==> src/rtl/edge_event_collector_pkg.sv <==
// ---------------------------------------------------------------------------
// edge_event_pkg
// Shared definitions for the edge event collector:
//   - bit positions of each source inside the event mask
//   - default event record layout {mask, ts}
//   - number of post-reset warm-up cycles during which events are ignored
// ---------------------------------------------------------------------------
package edge_event_pkg;

   localparam int EVT_A    = 2;   // a_in level change
   localparam int EVT_B    = 1;   // b_in rising edge
   localparam int EVT_C    = 0;   // c_in falling edge
   localparam int MASK_W   = 3;
   localparam int TS_W_DEF = 8;

   // Cycles needed after reset release before the prev flops hold real levels.
   localparam logic [1:0] WARMUP = 2'd3;

   // Event record at the default timestamp width; the top builds the same
   // {mask, ts} layout at whatever TS_W it is given.
   typedef struct packed {
      logic [MASK_W-1:0]   mask;
      logic [TS_W_DEF-1:0] ts;
   } evt_rec_t;

endpackage

==> src/rtl/edge_event_collector_fifo.sv <==
// ---------------------------------------------------------------------------
// evt_fifo
// Synchronous FIFO with count-based full/empty and flop-held head data.
// Ports:
//   clk, rst_n        clock, asynchronous active-low reset (flushes FIFO)
//   i_push, i_data    write request and record
//   i_pop             read request (ignored when empty)
//   o_valid, o_data   head valid / head record
//   o_drop            push rejected this cycle (full and no pop)
// ---------------------------------------------------------------------------
module evt_fifo #(
   parameter int DEPTH = 4,
   parameter int WIDTH = 11
) (
   input  logic             clk,
   input  logic             rst_n,
   input  logic             i_push,
   input  logic [WIDTH-1:0] i_data,
   input  logic             i_pop,
   output logic             o_valid,
   output logic [WIDTH-1:0] o_data,
   output logic             o_drop
);

   localparam int PTR_W = $clog2(DEPTH);
   localparam int OCC_W = PTR_W + 1;

   logic [WIDTH-1:0] r_mem [DEPTH];
   logic [PTR_W-1:0] r_wr_ptr;
   logic [PTR_W-1:0] r_rd_ptr;
   logic [OCC_W-1:0] r_count;

   logic w_full;
   logic w_empty;
   logic w_pop;
   logic w_push;

   assign w_full  = (r_count == OCC_W'(DEPTH));
   assign w_empty = (r_count == '0);
   assign w_pop   = i_pop & ~w_empty;
   // A pop in the same cycle frees the slot, so a full FIFO still accepts.
   assign w_push  = i_push & (~w_full | w_pop);

   always_ff @(posedge clk or negedge rst_n) begin
      if (!rst_n) begin
         for (int i = 0; i < DEPTH; i++) r_mem[i] <= '0;
         r_wr_ptr <= '0;
         r_rd_ptr <= '0;
         r_count  <= '0;
      end else begin
         if (w_push) begin
            r_mem[r_wr_ptr] <= i_data;
            r_wr_ptr        <= r_wr_ptr + PTR_W'(1);
         end
         if (w_pop) r_rd_ptr <= r_rd_ptr + PTR_W'(1);
         case ({w_push, w_pop})
            2'b10:   r_count <= r_count + OCC_W'(1);
            2'b01:   r_count <= r_count - OCC_W'(1);
            default: r_count <= r_count;
         endcase
      end
   end

   assign o_valid = ~w_empty;
   assign o_data  = r_mem[r_rd_ptr];
   assign o_drop  = i_push & w_full & ~w_pop;

endmodule

==> src/rtl/edge_event_collector.sv <==
// ---------------------------------------------------------------------------
// edge_event_collector
// Synchronises three asynchronous sources, detects a change on a_in, a rising
// edge on b_in and a falling edge on c_in, and queues a time-stamped record of
// every event cycle into a FIFO drained over valid/ready.
// Ports:
//   clk, rst_n               clock, asynchronous active-low reset
//   a_in, b_in, c_in         asynchronous event sources
//   out_valid/out_ready      head handshake
//   out_mask, out_ts         head record {a_chg, b_rise, c_fall}, timestamp
//   toggle_q                 inverts once per event cycle
//   a_cnt, b_cnt, c_cnt      saturating per-source event counters
//   ovf, ovf_clr             sticky drop flag and its synchronous clear
// ---------------------------------------------------------------------------
module edge_event_collector
   import edge_event_pkg::*;
#(
   parameter int DEPTH = 4,
   parameter int TS_W  = TS_W_DEF,
   parameter int CNT_W = 6
) (
   input  logic              clk,
   input  logic              rst_n,
   input  logic              a_in,
   input  logic              b_in,
   input  logic              c_in,
   output logic              out_valid,
   input  logic              out_ready,
   output logic [MASK_W-1:0] out_mask,
   output logic [TS_W-1:0]   out_ts,
   output logic              toggle_q,
   output logic [CNT_W-1:0]  a_cnt,
   output logic [CNT_W-1:0]  b_cnt,
   output logic [CNT_W-1:0]  c_cnt,
   output logic              ovf,
   input  logic              ovf_clr
);

   localparam int REC_W = MASK_W + TS_W;

   typedef struct packed {
      logic [MASK_W-1:0] mask;
      logic [TS_W-1:0]   ts;
   } rec_t;

   function automatic logic [CNT_W-1:0] sat_inc(input logic [CNT_W-1:0] v,
                                                input logic             en);
      if (en && (v != '1)) return v + CNT_W'(1);
      return v;
   endfunction

   logic [MASK_W-1:0] w_in;
   logic [MASK_W-1:0] r_s1;
   logic [MASK_W-1:0] r_s2;
   logic [MASK_W-1:0] r_p;
   logic [1:0]        r_wu;
   logic [TS_W-1:0]   r_ts;
   logic              r_toggle;
   logic [CNT_W-1:0]  r_a_cnt;
   logic [CNT_W-1:0]  r_b_cnt;
   logic [CNT_W-1:0]  r_c_cnt;
   logic              r_ovf;

   logic [MASK_W-1:0] w_mask;
   logic              w_evt;
   rec_t              w_rec;
   rec_t              w_head;
   logic [REC_W-1:0]  w_head_bits;
   logic              w_drop;

   always_comb begin
      w_in        = '0;
      w_in[EVT_A] = a_in;
      w_in[EVT_B] = b_in;
      w_in[EVT_C] = c_in;
   end

   // Stage: two-flop synchroniser, then previous-value flop for edge detection.
   always_ff @(posedge clk or negedge rst_n) begin
      if (!rst_n) begin
         r_s1 <= '0;
         r_s2 <= '0;
         r_p  <= '0;
         r_wu <= '0;
         r_ts <= '0;
      end else begin
         r_s1 <= w_in;
         r_s2 <= r_s1;
         r_p  <= r_s2;
         if (r_wu != WARMUP) r_wu <= r_wu + 2'd1;
         r_ts <= r_ts + TS_W'(1);
      end
   end

   // Until r_p has loaded a real level it still holds the reset 0, which would
   // turn an input sitting at 1 into a false change/rise.
   always_comb begin
      w_mask = '0;
      if (r_wu == WARMUP) begin
         w_mask[EVT_A] = r_s2[EVT_A] ^ r_p[EVT_A];
         w_mask[EVT_B] = r_s2[EVT_B] & ~r_p[EVT_B];
         w_mask[EVT_C] = ~r_s2[EVT_C] & r_p[EVT_C];
      end
   end

   assign w_evt      = |w_mask;
   assign w_rec.mask = w_mask;
   assign w_rec.ts   = r_ts;

   // Stage: event bookkeeping; dropped records still count and toggle.
   always_ff @(posedge clk or negedge rst_n) begin
      if (!rst_n) begin
         r_toggle <= 1'b0;
         r_a_cnt  <= '0;
         r_b_cnt  <= '0;
         r_c_cnt  <= '0;
         r_ovf    <= 1'b0;
      end else begin
         if (w_evt) r_toggle <= ~r_toggle;
         r_a_cnt <= sat_inc(r_a_cnt, w_mask[EVT_A]);
         r_b_cnt <= sat_inc(r_b_cnt, w_mask[EVT_B]);
         r_c_cnt <= sat_inc(r_c_cnt, w_mask[EVT_C]);
         if (w_drop)       r_ovf <= 1'b1;
         else if (ovf_clr) r_ovf <= 1'b0;
      end
   end

   evt_fifo #(
      .DEPTH (DEPTH),
      .WIDTH (REC_W)
   ) u_fifo (
      .clk     (clk),
      .rst_n   (rst_n),
      .i_push  (w_evt),
      .i_data  (w_rec),
      .i_pop   (out_ready),
      .o_valid (out_valid),
      .o_data  (w_head_bits),
      .o_drop  (w_drop)
   );

   assign w_head   = rec_t'(w_head_bits);
   assign out_mask = w_head.mask;
   assign out_ts   = w_head.ts;
   assign toggle_q = r_toggle;
   assign a_cnt    = r_a_cnt;
   assign b_cnt    = r_b_cnt;
   assign c_cnt    = r_c_cnt;
   assign ovf      = r_ovf;

endmodule
==> config.mk <==
export PLATFORM = asap7
export DESIGN_NAME = edge_event_collector
export DESIGN_NICKNAME = d
export VERILOG_FILES = /design/src/rtl/edge_event_collector_pkg.sv /design/src/rtl/edge_event_collector_fifo.sv /design/src/rtl/edge_event_collector.sv
export SDC_FILE = /design/constraint.sdc
export NUM_CORES = 1
export LEC_CHECK = 0
export CORE_ASPECT_RATIO = 2
export CORE_UTILIZATION = 62
export CORNER = BC
export DETAILED_ROUTE_END_ITERATION = 12
export DONT_BUFFER_PORTS = 1
export GPL_ROUTABILITY_DRIVEN = 0
export HOLD_SLACK_MARGIN = 3.0
export PLACE_DENSITY_LB_ADDON = 0.2
export SETUP_SLACK_MARGIN = 10.0
export SLEW_MARGIN = 20
export SYNTH_ARGS = -nofsm -noshare
export SYNTH_HDL_FRONTEND = slang
export SYNTH_HIERARCHICAL = 1
export SYNTH_MINIMUM_KEEP_SIZE = 0
export SYNTH_SLANG_ARGS = --single-unit
==> constraint.sdc <==
# times in ps, capacitances in fF
create_clock -name clk -period 520 [get_ports clk]
set_input_delay 26 -clock clk [delete_from_list [all_inputs] [get_ports clk]]
set_output_delay 26 -clock clk [all_outputs]
set_load 2 [all_outputs]
After elaboration in Yosys (flattened, before gate mapping). Cells that the tools add are included.

Register bits: 90. Latch bits: 0. RAM bits: 0. Memory bits (read-only): 0. Input bits: 7. Output and inout port bits: 32. Logic and storage cells: 77. Memories kept: 0.

Add/sub/neg operators: 9. $mul: 0. Divide/modulo/power cells: 0. Magnitude comparators: 3. Equal/unequal tests: 8. Shift-type cells: 0. Multiplexer cells: 16. Bitwise logic cells: 16. Reductions and logical operators: 8.

Operators with widths (number): 44-bit bitwise mux (1); 11-bit 2-to-1 mux (3); 11-bit binary-select mux with 2-bit select (1); 11-bit demux with 2-bit select (1); 6-bit by 1-bit adder with 6-bit output (second input constant) (3); 6-bit 2-to-1 mux (3); 6-bit != test (second input constant) (3); 8-bit by 1-bit adder with 8-bit output (second input constant) (1); 2-bit by 1-bit adder with 2-bit output (second input constant) (3); 1-bit AND (6); 3-bit >= comparator (second input constant) (2); 1-bit inverter (6); 2-bit inverter with 3-bit output (2); 3-bit case mux with 2 select lines (1); 1-bit 2-to-1 mux (5); 2-bit equality test (second input constant) (2); 1-bit logical AND (4); 2-bit nonzero test (2); 3-bit by 1-bit adder with 3-bit output (second input constant) (1); 3-bit equality test (second input constant) (1); 3-bit zero test (1); 3-bit by 1-bit less-than comparator with 1-bit output (second input constant) (1); 3-bit 2-to-1 mux (1); 3-bit OR reduction (1); other kinds (5) (5).

Depth between registers and ports, before layout. Gate-level depths: netlist (run 1).

Depth in word-level cells: 7. Depth in mapped cells: 10. Depth with buffers taken out: 8.

Cells and area by module. Netlist (run 1), hierarchy kept.

Modules (own cells, without submodules): evt_fifo (times used 1, cells each 282, area each 40.401 um^2, seq. area each 19.333 um^2); edge_event_collector (times used 1, cells each 153, area each 24.655 um^2, seq. area each 14.784 um^2).

Worst setup path after synthesis (run 1). OpenSTA, ideal clock, no wires.

Path kind: reg2reg. From: reg r_wu[1]. To: reg u_fifo/r_mem[37] (netlist bit). Library setup time: 14.7 ps. Data arrival time: 236.8 ps. Data required time: 505.3 ps. Path slack: 268.5 ps. Cell stages (with the launch flop): 11. Path buffers: 2. Clock period less this slack: 251.5 ps. Cells stage by stage: DFFASRHQNx1 OR2x6 OR3x2 INVx4 OR3x2 BUFx3 AND3x1 OAI21x1 BUFx6f NAND2x1 OA21x2.

Word-level cells in the longest chain between the ends: 4.

Ends and longest elaborated chain: from (decl) (RTL line edge_event_collector.sv:56) `logic [1:0] r_wu;`; from (signal assigned) (RTL line edge_event_collector.sv:90) `if (r_wu != WARMUP) r_wu <= r_wu + 2'd1;`; 2-bit equality test (RTL line edge_event_collector.sv:99) `if (r_wu == WARMUP) begin`; 3-bit 2-to-1 mux (RTL line edge_event_collector.sv:99); named net w_mask[0] (RTL line edge_event_collector.sv:64) `logic [MASK_W-1:0] w_mask;`; 3-bit OR reduction (RTL line edge_event_collector.sv:106) `assign w_evt = |w_mask;`; named net w_evt (RTL line edge_event_collector.sv:65) `logic w_evt;`; 1-bit AND (RTL line edge_event_collector_fifo.sv:42) `assign w_push = i_push & (~w_full | w_pop);`; to (signal, indexed assignment) (RTL line edge_event_collector_fifo.sv:52) `r_mem[r_wr_ptr] <= i_data;`; to (decl) (RTL line edge_event_collector_fifo.sv:28) `logic [WIDTH-1:0] r_mem [DEPTH];`.

The timed path passes the listed nets, and every way through them passes these cells. A chain may end at the register's enable or synchronous reset.

Worst setup path after layout (run 1).
From: reg r_wu[1]. To: reg u_fifo/r_mem[2] (netlist bit).

Same word-level chain as after synthesis.

==> results.toml, run 1 <==
[logic_synthesis]
netlist_area_um2 = 65.1
synth_top_area_frac = 0.524
synthArstFlopShare = 1.00
dominantRegCellSynth = "DFFASRHQNx1"
yosysSeqAreaShare = 0.524
synthTopCellsByCount = "DFFASRHQNx1 (90), INVx1 (67), NAND2x1 (55)"
yosysMostFrequentCell = "DFFASRHQNx1"
ys_ff_latch = 90
synth_cell_types = 32
yosys-top-cells-area = "DFFASRHQNx1 (52%), OA21x2 (7.7%), NAND2x1 (7.4%)"
yosys.area.top_type = "DFFASRHQNx1"
avgSynthCellArea_um2 = 0.150
syn_inst = 435
synth-warning-count = 33

[cells_and_area]
fillers = 537
diodes = 0
area_growth_pct = 13.7
instances_no_fill = 646
finalNetCount = 542
drive_above_1_share = 0.263

[route]
wirelength_m2_um = 350
drc = 0
route.vias.total = 4140
dr.first_iter.drc_count = 60
first_pass_iters = 3
routed-wl-m3_um = 656
viasPerCell = 6.41
wl_per_cell_um = 1.77
totalWireLength_mm = 1.15
wl_m4_um = 98
detail-route-antenna-nets = 0

[min_path]
hold_path_depth = 4
hp-class = "in2reg"

[timing]
rsz0062_at_grt = "no"
post-route-period-util = 0.569
fin_setup_tns_ps = 0
fin_skew_ps = 4.08
setup_viol = 0
slew_headroom = 0.536
finalHoldViolCount = 0
max_freq_mhz = 3380
drv_slew = 0
min_period_ps = 296
worst_pin_slew_ps = 149

[critical_path]
r2r_cells = 8
slowest_delay_ps = 58
crit_path_start_kind = "flip-flop"
critPathTopFamily = "simple AND/OR/NAND/NOR gates"
slowest_stage = "DFFASRHQNx1"
worst-path-stages = 8
crit_arrival_ps = 333
end_kind = "flip-flop"
crit_buf_inv = 2
critical_path_class = "reg2reg"
cp_data_required_time_ps = 557
worstPathCellList = "OR2x6, OR3x2, INVx4, OR3x2, INVx1, AO211x2, NOR2x1, OA21x2"
crit_fanout = 13
crit_top_cell = "OR3x2"

[grt]
grt_pass1_wl_mm = 1.85
grt_pass1_vias = 3875
grt_max_degree = 61
track_usage = 0.0959
grt-ovfl-total = 0

[floorplan]
die_w_um = 9.24
dieArea_um2 = 152
boundaryPins = 39
rows = 53
core_um2 = 103
fp.dieH_um = 16.5
initial_core_util = 0.633

[pwr]
peakVddDrop_v = 0.00337
switchingPower_uw = 474
p_int_uw = 700
p_seq_frac = 0.413
pwr_density_cell_nw_per_um2 = 15900
comb_power_share = 0.455
leakage_nw = 33.6
pwr-share-clk = 0.132
p_sw_frac = 0.404

[clock_network]
clk_pin_slew_ps = 23
clk_path_buf_depth = 2
cts_tree = "built"
cts-root-buf = "BUFx4"
cts_hold_buf = 21
cts_buffers = 9
cts_setup_buffers = 0
clock_sinks = 90
insertion_delay_ps = 50
h-tree-depth = 3

[place]
dpl.cell_count = 609
io_buffers = 0
post-dp-hpwl_um = 800

[flow_run]
cap_violations = 0

[outcome]
status = "completed"
cells in the final DEF (no fill, tap or decap), drive strengths merged, types with 13 or more instances in the layout:
cell type	Yosys	layout
OA211	13	13
AO21	28	28
XNOR2	14	14
NAND2	55	55
OA21	49	49
BUF	21	31
INV	68	72
TIEHI	2	90
OR3	27	27
AND3	18	18
DFFASRHQN	90	90
layout make-up:
cell class,instances,area (µm²),area share
flip-flops and latches,90,34.1,0.461
multi-input cells,254,25.8,0.349
tie cells,90,3.94,0.0532
well taps,106,3.09,0.0418
inverters,68,3.02,0.0408
repair buffers,22,1.72,0.0233
clock inverters,7,1.34,0.0181
clock buffers,9,0.919,0.0124
tightest hold or removal path, cell delays in order:
cell	delay [ps]
INVx1	9
OR4x1	15
NAND2x1	5
AO21x1	14
metrics by stage:
stage	hold slack (ps)	total power [mW]	setup slack, ps	utilization	area (µm²)
after global routing	3.80	1.21	215	0.720	74.0
after floorplan	9.10	0.986	268	-	68.9
final	4.68	1.17	224	0.720	74.0
after CTS	4.26	1.17	226	0.720	74.0
after detailed placement	16.1	1.01	231	0.682	70.1
after global placement	11.8	1.01	236	0.682	70.1
cell families after synthesis:
logic type	Yosys count	share of synthesized area
AND/OR/NAND/NOR	131	0.182
AO/OA/AOI/OAI	107	0.175
flip-flops	90	0.524
buffers and inverters	89	0.0771
XOR/XNOR	16	0.0399
other	2	0.00134
power by group through the flow:
stage	combinational (mW)	sequential, mW	clock, mW
floorplan	0.515	0.471	0
global placement	0.516	0.490	0
detailed placement	0.522	0.493	0
CTS	0.534	0.485	0.156
global route	0.558	0.491	0.163
finish	0.534	0.485	0.155
worst paths after layout:
check                                    end  slack, ps      start
min in group asynchronous    u_fifo/r_mem[5]          6      rst_n
hold reg to reg                      r_s2[2]         32    r_s1[2]
hold / removal             u_fifo/r_count[1]          5  out_ready
setup / recovery             u_fifo/r_mem[2]        224    r_wu[1]
max in group asynchronous           c_cnt[5]        448      rst_n
setup reg to reg             u_fifo/r_mem[2]        224    r_wu[1]
sequential cells by signal, summed over array words and instances, names as in the netlist:
signal and cells:
a_cnt 6, b_cnt 6, c_cnt 6, ovf 1, r_p 3, r_s1 3
r_s2 3, r_ts 8, r_wu 2, toggle_q 1, u_fifo/r_count 3, u_fifo/r_mem 44
u_fifo/r_rd_ptr 2, u_fifo/r_wr_ptr 2
routing by layer:
metal  up-vias  global-route usage  share of wire
M7           -                   0              0
M6           0                   0              0
M5           0              0.0344          0.035
M4          28              0.0314          0.086
M3         255               0.223           0.57
M2        2340               0.176           0.31
M1        1517                   -              -
Note: power is estimated with default switching activity, not from simulation.
==> inputs of run 2 (changes only) <==
==> constraint.sdc (replaced) <==
# times in ps, capacitances in fF
create_clock -name clk -period 290 [get_ports clk]
set_input_delay 14.5 -clock clk [delete_from_list [all_inputs] [get_ports clk]]
set_output_delay 14.5 -clock clk [all_outputs]
set_load 2 [all_outputs]
==> run 2 against run 1 <==
  * Critical path depth rose by 1
  * Global-route usage rose by 0.11 points
  * Sequential cell count did not move
  * Sequential power rose by 80%
  * Fmax rose by 14%
  * Count of clock-buffer cells in the layout rose by 2
  * Power rose by 82%
  * Utilization rose by 0.52 points
  * Hold slack improved by 0.32 ps
  * Critical endpoint is now u_fifo/r_mem[42]
==> results.toml, run 2 (synthesized netlist as in run 1, its figures left out) <==
[critical_path]
critPathTopFamily = "simple AND/OR/NAND/NOR gates"
startpoint = "r_wu[1]"
slowest_delay_ps = 57
worst-path-stages = 9
worstPathCellList = "OR2x6, OR3x2, INVx4, OR3x2, AND3x1, OAI21x1, BUFx6f, NAND2x1, OA21x2"
crit_arrival_ps = 294
cp_data_required_time_ps = 325
end_kind = "flip-flop"
slowest_stage = "DFFASRHQNx1"
r2r-end = "u_fifo/r_mem[42]"
crit_path_start_kind = "flip-flop"
critical_path_class = "reg2reg"
crit_buf_inv = 2
crit_fanout = 16
crit_top_cell = "OR3x2"
r2r_cells = 9
crit_path_end = "u_fifo/r_mem[42]"
reg2reg_slack_ps = 31
worstReg2RegStart = "r_wu[1]"

[route]
route.vias.total = 4112
detail-route-antenna-nets = 0
totalWireLength_mm = 1.16
viasPerCell = 6.25
first_pass_iters = 2
routed-wl-m3_um = 680
dr.first_iter.drc_count = 76
wl_per_cell_um = 1.76
wirelength_m2_um = 358
wl_m4_um = 92
drc = 0

[pwr]
pwr-share-clk = 0.131
pwr_density_cell_nw_per_um2 = 28600
p_seq_frac = 0.409
p_int_mw = 1.29
switchingPower_uw = 837
comb_power_share = 0.460
p_sw_frac = 0.393
leakage_nw = 34.7
peakVddDrop_v = 0.00615

[flow_run]
cap_violations = 0

[floorplan]
dieArea_um2 = 152
rows = 53
core_um2 = 103
boundaryPins = 39
fp.dieH_um = 16.5
initial_core_util = 0.633
die_w_um = 9.24

[grt]
grt_max_degree = 91
track_usage = 0.0970
grt_pass1_wl_mm = 1.85
grt_pass1_vias = 3785
grt-ovfl-total = 0

[place]
io_buffers = 0
post-dp-hpwl_um = 819
place_ws_ps = 35.9
placed_area_um2 = 70.8

[clock_network]
h-tree-depth = 3
cts_buffers = 9
cts_tree = "built"
cts_setup_buffers = 0
cts_hold_buf = 26
clk_path_buf_depth = 2
clk_pin_slew_ps = 20
cts-root-buf = "BUFx4"
insertion_delay_ps = 49
clock_sinks = 90

[cells_and_area]
drive_above_1_share = 0.279
area_growth_pct = 14.5
top_register = "u_fifo/r_mem"
fin_area_um2 = 74.5
finalNetCount = 554
top_regs = "u_fifo/r_mem (44), r_ts (8)"
largest_reg_flops = 44
final_cell_mix = "DFFASRHQNx1 (90), TIEHIx1 (90), INVx1 (67)"
diodes = 0

[timing]
setup_viol = 0
drv_slew = 0
worst_pin_slew_ps = 175
post-route-period-util = 0.893
timing.final.ws_setup_ps = 31.2
fin_skew_ps = 3.39
min_period_ps = 259
finalHoldViolCount = 0
slew_headroom = 0.455
max_freq_mhz = 3860
fin_setup_tns_ps = 0
rsz0062_at_grt = "no"

[outcome]
status = "completed"

[min_path]
hp-class = "in2reg"
[run 2: changes by cell type in the layout (fill, tap and decap cells not counted)]
| cell | delta |
|---|---|
| BUFx3 | +6 |
| BUFx2 | +5 |
| CKINVDCx5p33 | -2 |
| BUFx12 | +1 |
| BUFx6f | +1 |
| BUFx8 | +1 |
| CKINVDCx6p67 | -1 |
| INVx3 | +1 |
| INVx4 | -1 |
| INVx5 | +1 |
[run 2: final cells by class]
type | instances | area (µm²)
tap | 106 | 3.09
fill | 575 | 28.3
timing repair buffer | 34 | 2.86
multi-input combinational | 254 | 25.8
clock inverter | 5 | 0.437
clock buffer | 11 | 1.22
tie | 90 | 3.94
sequential | 90 | 34.1
inverter | 68 | 3.02
[run 2: layer usage]
layer  up-vias  part of all wire  GRT usage
M4          22             0.079     0.0226
M1        1543                 -          -
M7           -                 0          0
M5           0             0.023     0.0306
M3         230              0.59      0.232
M6           0                 0          0
M2        2317              0.31      0.183
[run 2: worst min path at each step]
stage | start | end | cells past startpoint
final | out_ready | u_fifo/r_count[0] | 3
after global routing | out_ready | u_fifo/r_count[0] | 3
after CTS | out_ready | u_fifo/r_count[0] | 3
after detailed placement | rst_n | u_fifo/r_mem[22] | 0
after global placement | rst_n | u_fifo/r_mem[22] | 0
after floorplan | rst_n | a_cnt[0] | 0
[run 2: worst reg2reg max path, stage delays in order, from the launching register on]
cell and delay [ps]:
DFFASRHQNx1 57, OR2x6 29, OR3x2 31, INVx4 11, OR3x2 18, AND3x1 21, OAI21x1 22, BUFx6f 25
NAND2x1 15, OA21x2 17
[run 2: power groups by stage]
stage                     sequential (mW)  clock (mW)  combinational [mW]
after floorplan                     0.844           0               0.924
after global placement              0.881           0               0.948
after detailed placement            0.885           0               0.958
after CTS                           0.871       0.281               0.986
after global routing                0.883       0.294                1.03
final                               0.872       0.279               0.981
[run 2: stage by stage]
stage / instances / util / power, mW / hold slack, ps
floorplan: 523 / - / 1.77 / -2.40
global placement: 616 / 0.688 / 1.83 / 1.73
detailed placement: 616 / 0.688 / 1.84 / 2.14
CTS: 658 / 0.725 / 2.14 / 3.45
global route: 658 / 0.725 / 2.20 / 3.35
finish: 658 / 0.725 / 2.13 / 5.00
==> inputs of run 3 (changes only) <==
==> constraint.sdc (replaced) <==
# times in ps, capacitances in fF
create_clock -name clk -period 260 [get_ports clk]
set_input_delay 13 -clock clk [delete_from_list [all_inputs] [get_ports clk]]
set_output_delay 13 -clock clk [all_outputs]
set_load 2 [all_outputs]
==> run 3 against run 2 <==
  * Non-clock buffer count rose by 5
  * Clock skew is 0.46 ps higher
  * Clock power up 1%
  * First-iteration DRC count down 22%
  * Via count rose by 1.2%
  * Setup slack got worse by 12 ps
  * Sequential cell count stayed put
==> results.toml, run 3 (synthesized netlist as in run 1, its figures left out) <==
[pwr]
pwr_density_cell_nw_per_um2 = 31600
peakVddDrop_v = 0.00809
pwr-share-clk = 0.120
switchingPower_uw = 941
p_int_mw = 1.42
comb_power_share = 0.469
leakage_nw = 34.9
p_sw_frac = 0.399
p_seq_frac = 0.411

[clock_network]
insertion_delay_ps = 49
clk_pin_slew_ps = 22
cts_tree = "built"
clk_path_buf_depth = 2
clock_sinks = 90
cts-root-buf = "BUFx4"
h-tree-depth = 3
cts_buffers = 9

[timing]
hold_slack_ps = 3.59
fin_skew_ps = 3.85
max_freq_mhz = 4150
worst_pin_slew_ps = 136
min_period_ps = 241
slew_headroom = 0.575
setup_viol = 0
timing.final.ws_setup_ps = 19.0
finalHoldViolCount = 0
rsz0062_at_grt = "no"
fin_setup_tns_ps = 0
drv_slew = 0
post-route-period-util = 0.927

[floorplan]
fp.dieH_um = 16.5
core_um2 = 103
rows = 53
boundaryPins = 39
die_w_um = 9.24
dieArea_um2 = 152
initial_core_util = 0.633

[grt]
track_usage = 0.0990
grt-ovfl-total = 0
grt_pass1_vias = 3893
grt_pass1_wl_mm = 1.90
grt_max_degree = 91

[route]
totalWireLength_mm = 1.17
wl_per_cell_um = 1.77
drc = 0
route.vias.total = 4161
first_pass_iters = 3
viasPerCell = 6.29
dr.first_iter.drc_count = 59
detail-route-antenna-nets = 0

[cells_and_area]
diodes = 0
final_core_util = 0.727
top_regs = "u_fifo/r_mem (44), r_ts (8)"
area_growth_pct = 14.9
top_register = "u_fifo/r_mem"
register_area_um2 = 34.1
multi_input_comb_area_um2 = 25.8
final_cell_mix = "DFFASRHQNx1 (90), TIEHIx1 (90), INVx1 (67)"
drive_above_1_share = 0.284
largest_reg_flops = 44
finalNetCount = 559
fillers = 540

[place]
place_ws_ps = 25.3
io_buffers = 0
post-dp-hpwl_um = 824

[critical_path]
cp_data_required_time_ps = 296
crit_fanout = 22
crit_arrival_ps = 277
end_kind = "flip-flop"
critical_path_class = "reg2reg"
crit_path_start_kind = "flip-flop"

[flow_run]
cap_violations = 0

[outcome]
status = "completed"

[min_path]
hp-class = "in2async"
## run 3: changes by cell type in the layout (fill, tap and decap cells not counted)
cell / before / now
BUFx3: 7 / 10
INVx4: 2 / 4
BUFx6f: 1 / 2
BUFx12: 1 / 0
INVx5: 2 / 1
## run 3: final timing paths
check / to / cells after the start / slack [ps] / start
worst min-delay path: u_fifo/r_mem[33] / 4 / 4 / rst_n
max in group asynchronous: r_p[2] / 4 / 210 / rst_n
worst max-delay path: u_fifo/r_mem[32] / 8 / 19 / r_wu[0]
min in group clk: u_fifo/r_mem[33] / 4 / 7 / out_ready
worst max register to register: u_fifo/r_mem[32] / 8 / 19 / r_wu[0]
worst min register to register: r_s2[2] / 1 / 31 / r_s1[2]
## run 3: power by group through the flow
stage          clock network (mW)  logic, mW  registers, mW
2_1_floorplan                   0       1.03          0.941
3_3_place_gp                    0       1.07          0.981
3_5_place_dp                    0       1.08          0.986
4_1_cts                     0.283       1.11          0.971
5_1_grt                     0.297       1.16          0.986
6_report                    0.283       1.11          0.971
## run 3: final cells by class
cell class / instances / share of cell area
clock buffer: 9 / 0.0123
tap: 106 / 0.0413
tie: 90 / 0.0527
inverter: 68 / 0.0404
clock inverter: 6 / 0.00683
multi-input combinational: 254 / 0.346
sequential: 90 / 0.456
timing repair buffer: 39 / 0.0447
## run 3: stage by stage
step	instances	area [µm²]	total power, mW
2_1_floorplan	523	68.9	1.97
3_3_place_gp	620	71.2	2.05
3_5_place_dp	620	71.2	2.07
4_1_cts	661	74.7	2.37
5_1_grt	662	74.8	2.44
6_report	662	74.8	2.36
## run 3: worst max-delay path, cell delays in order (launching register included)
cell and delay (ps):
DFFASRHQNx1 47, OR2x6 25, OR3x2 31, INVx4 11
OR3x2 18, NAND2x1 8, AO211x2 44, NAND2x1 18
OA21x2 17
## run 3: layer usage
metal  part of all wire  global-route usage  routed length, µm
M4                0.092              0.0266                107
M2                 0.30               0.190                356
M3                 0.58               0.234                681
M5                0.020              0.0264                 23
M7                    0                   0                  0
M6                    0                   0                  0
## run 3: what timing repair did
item / 4_1_cts / 5_1_grt
setup endpoints to repair: 0 / 0
setup buffers: 0 / 0
endpoints found under the hold margin: 100 / 1
hold buffers: 26 / 1
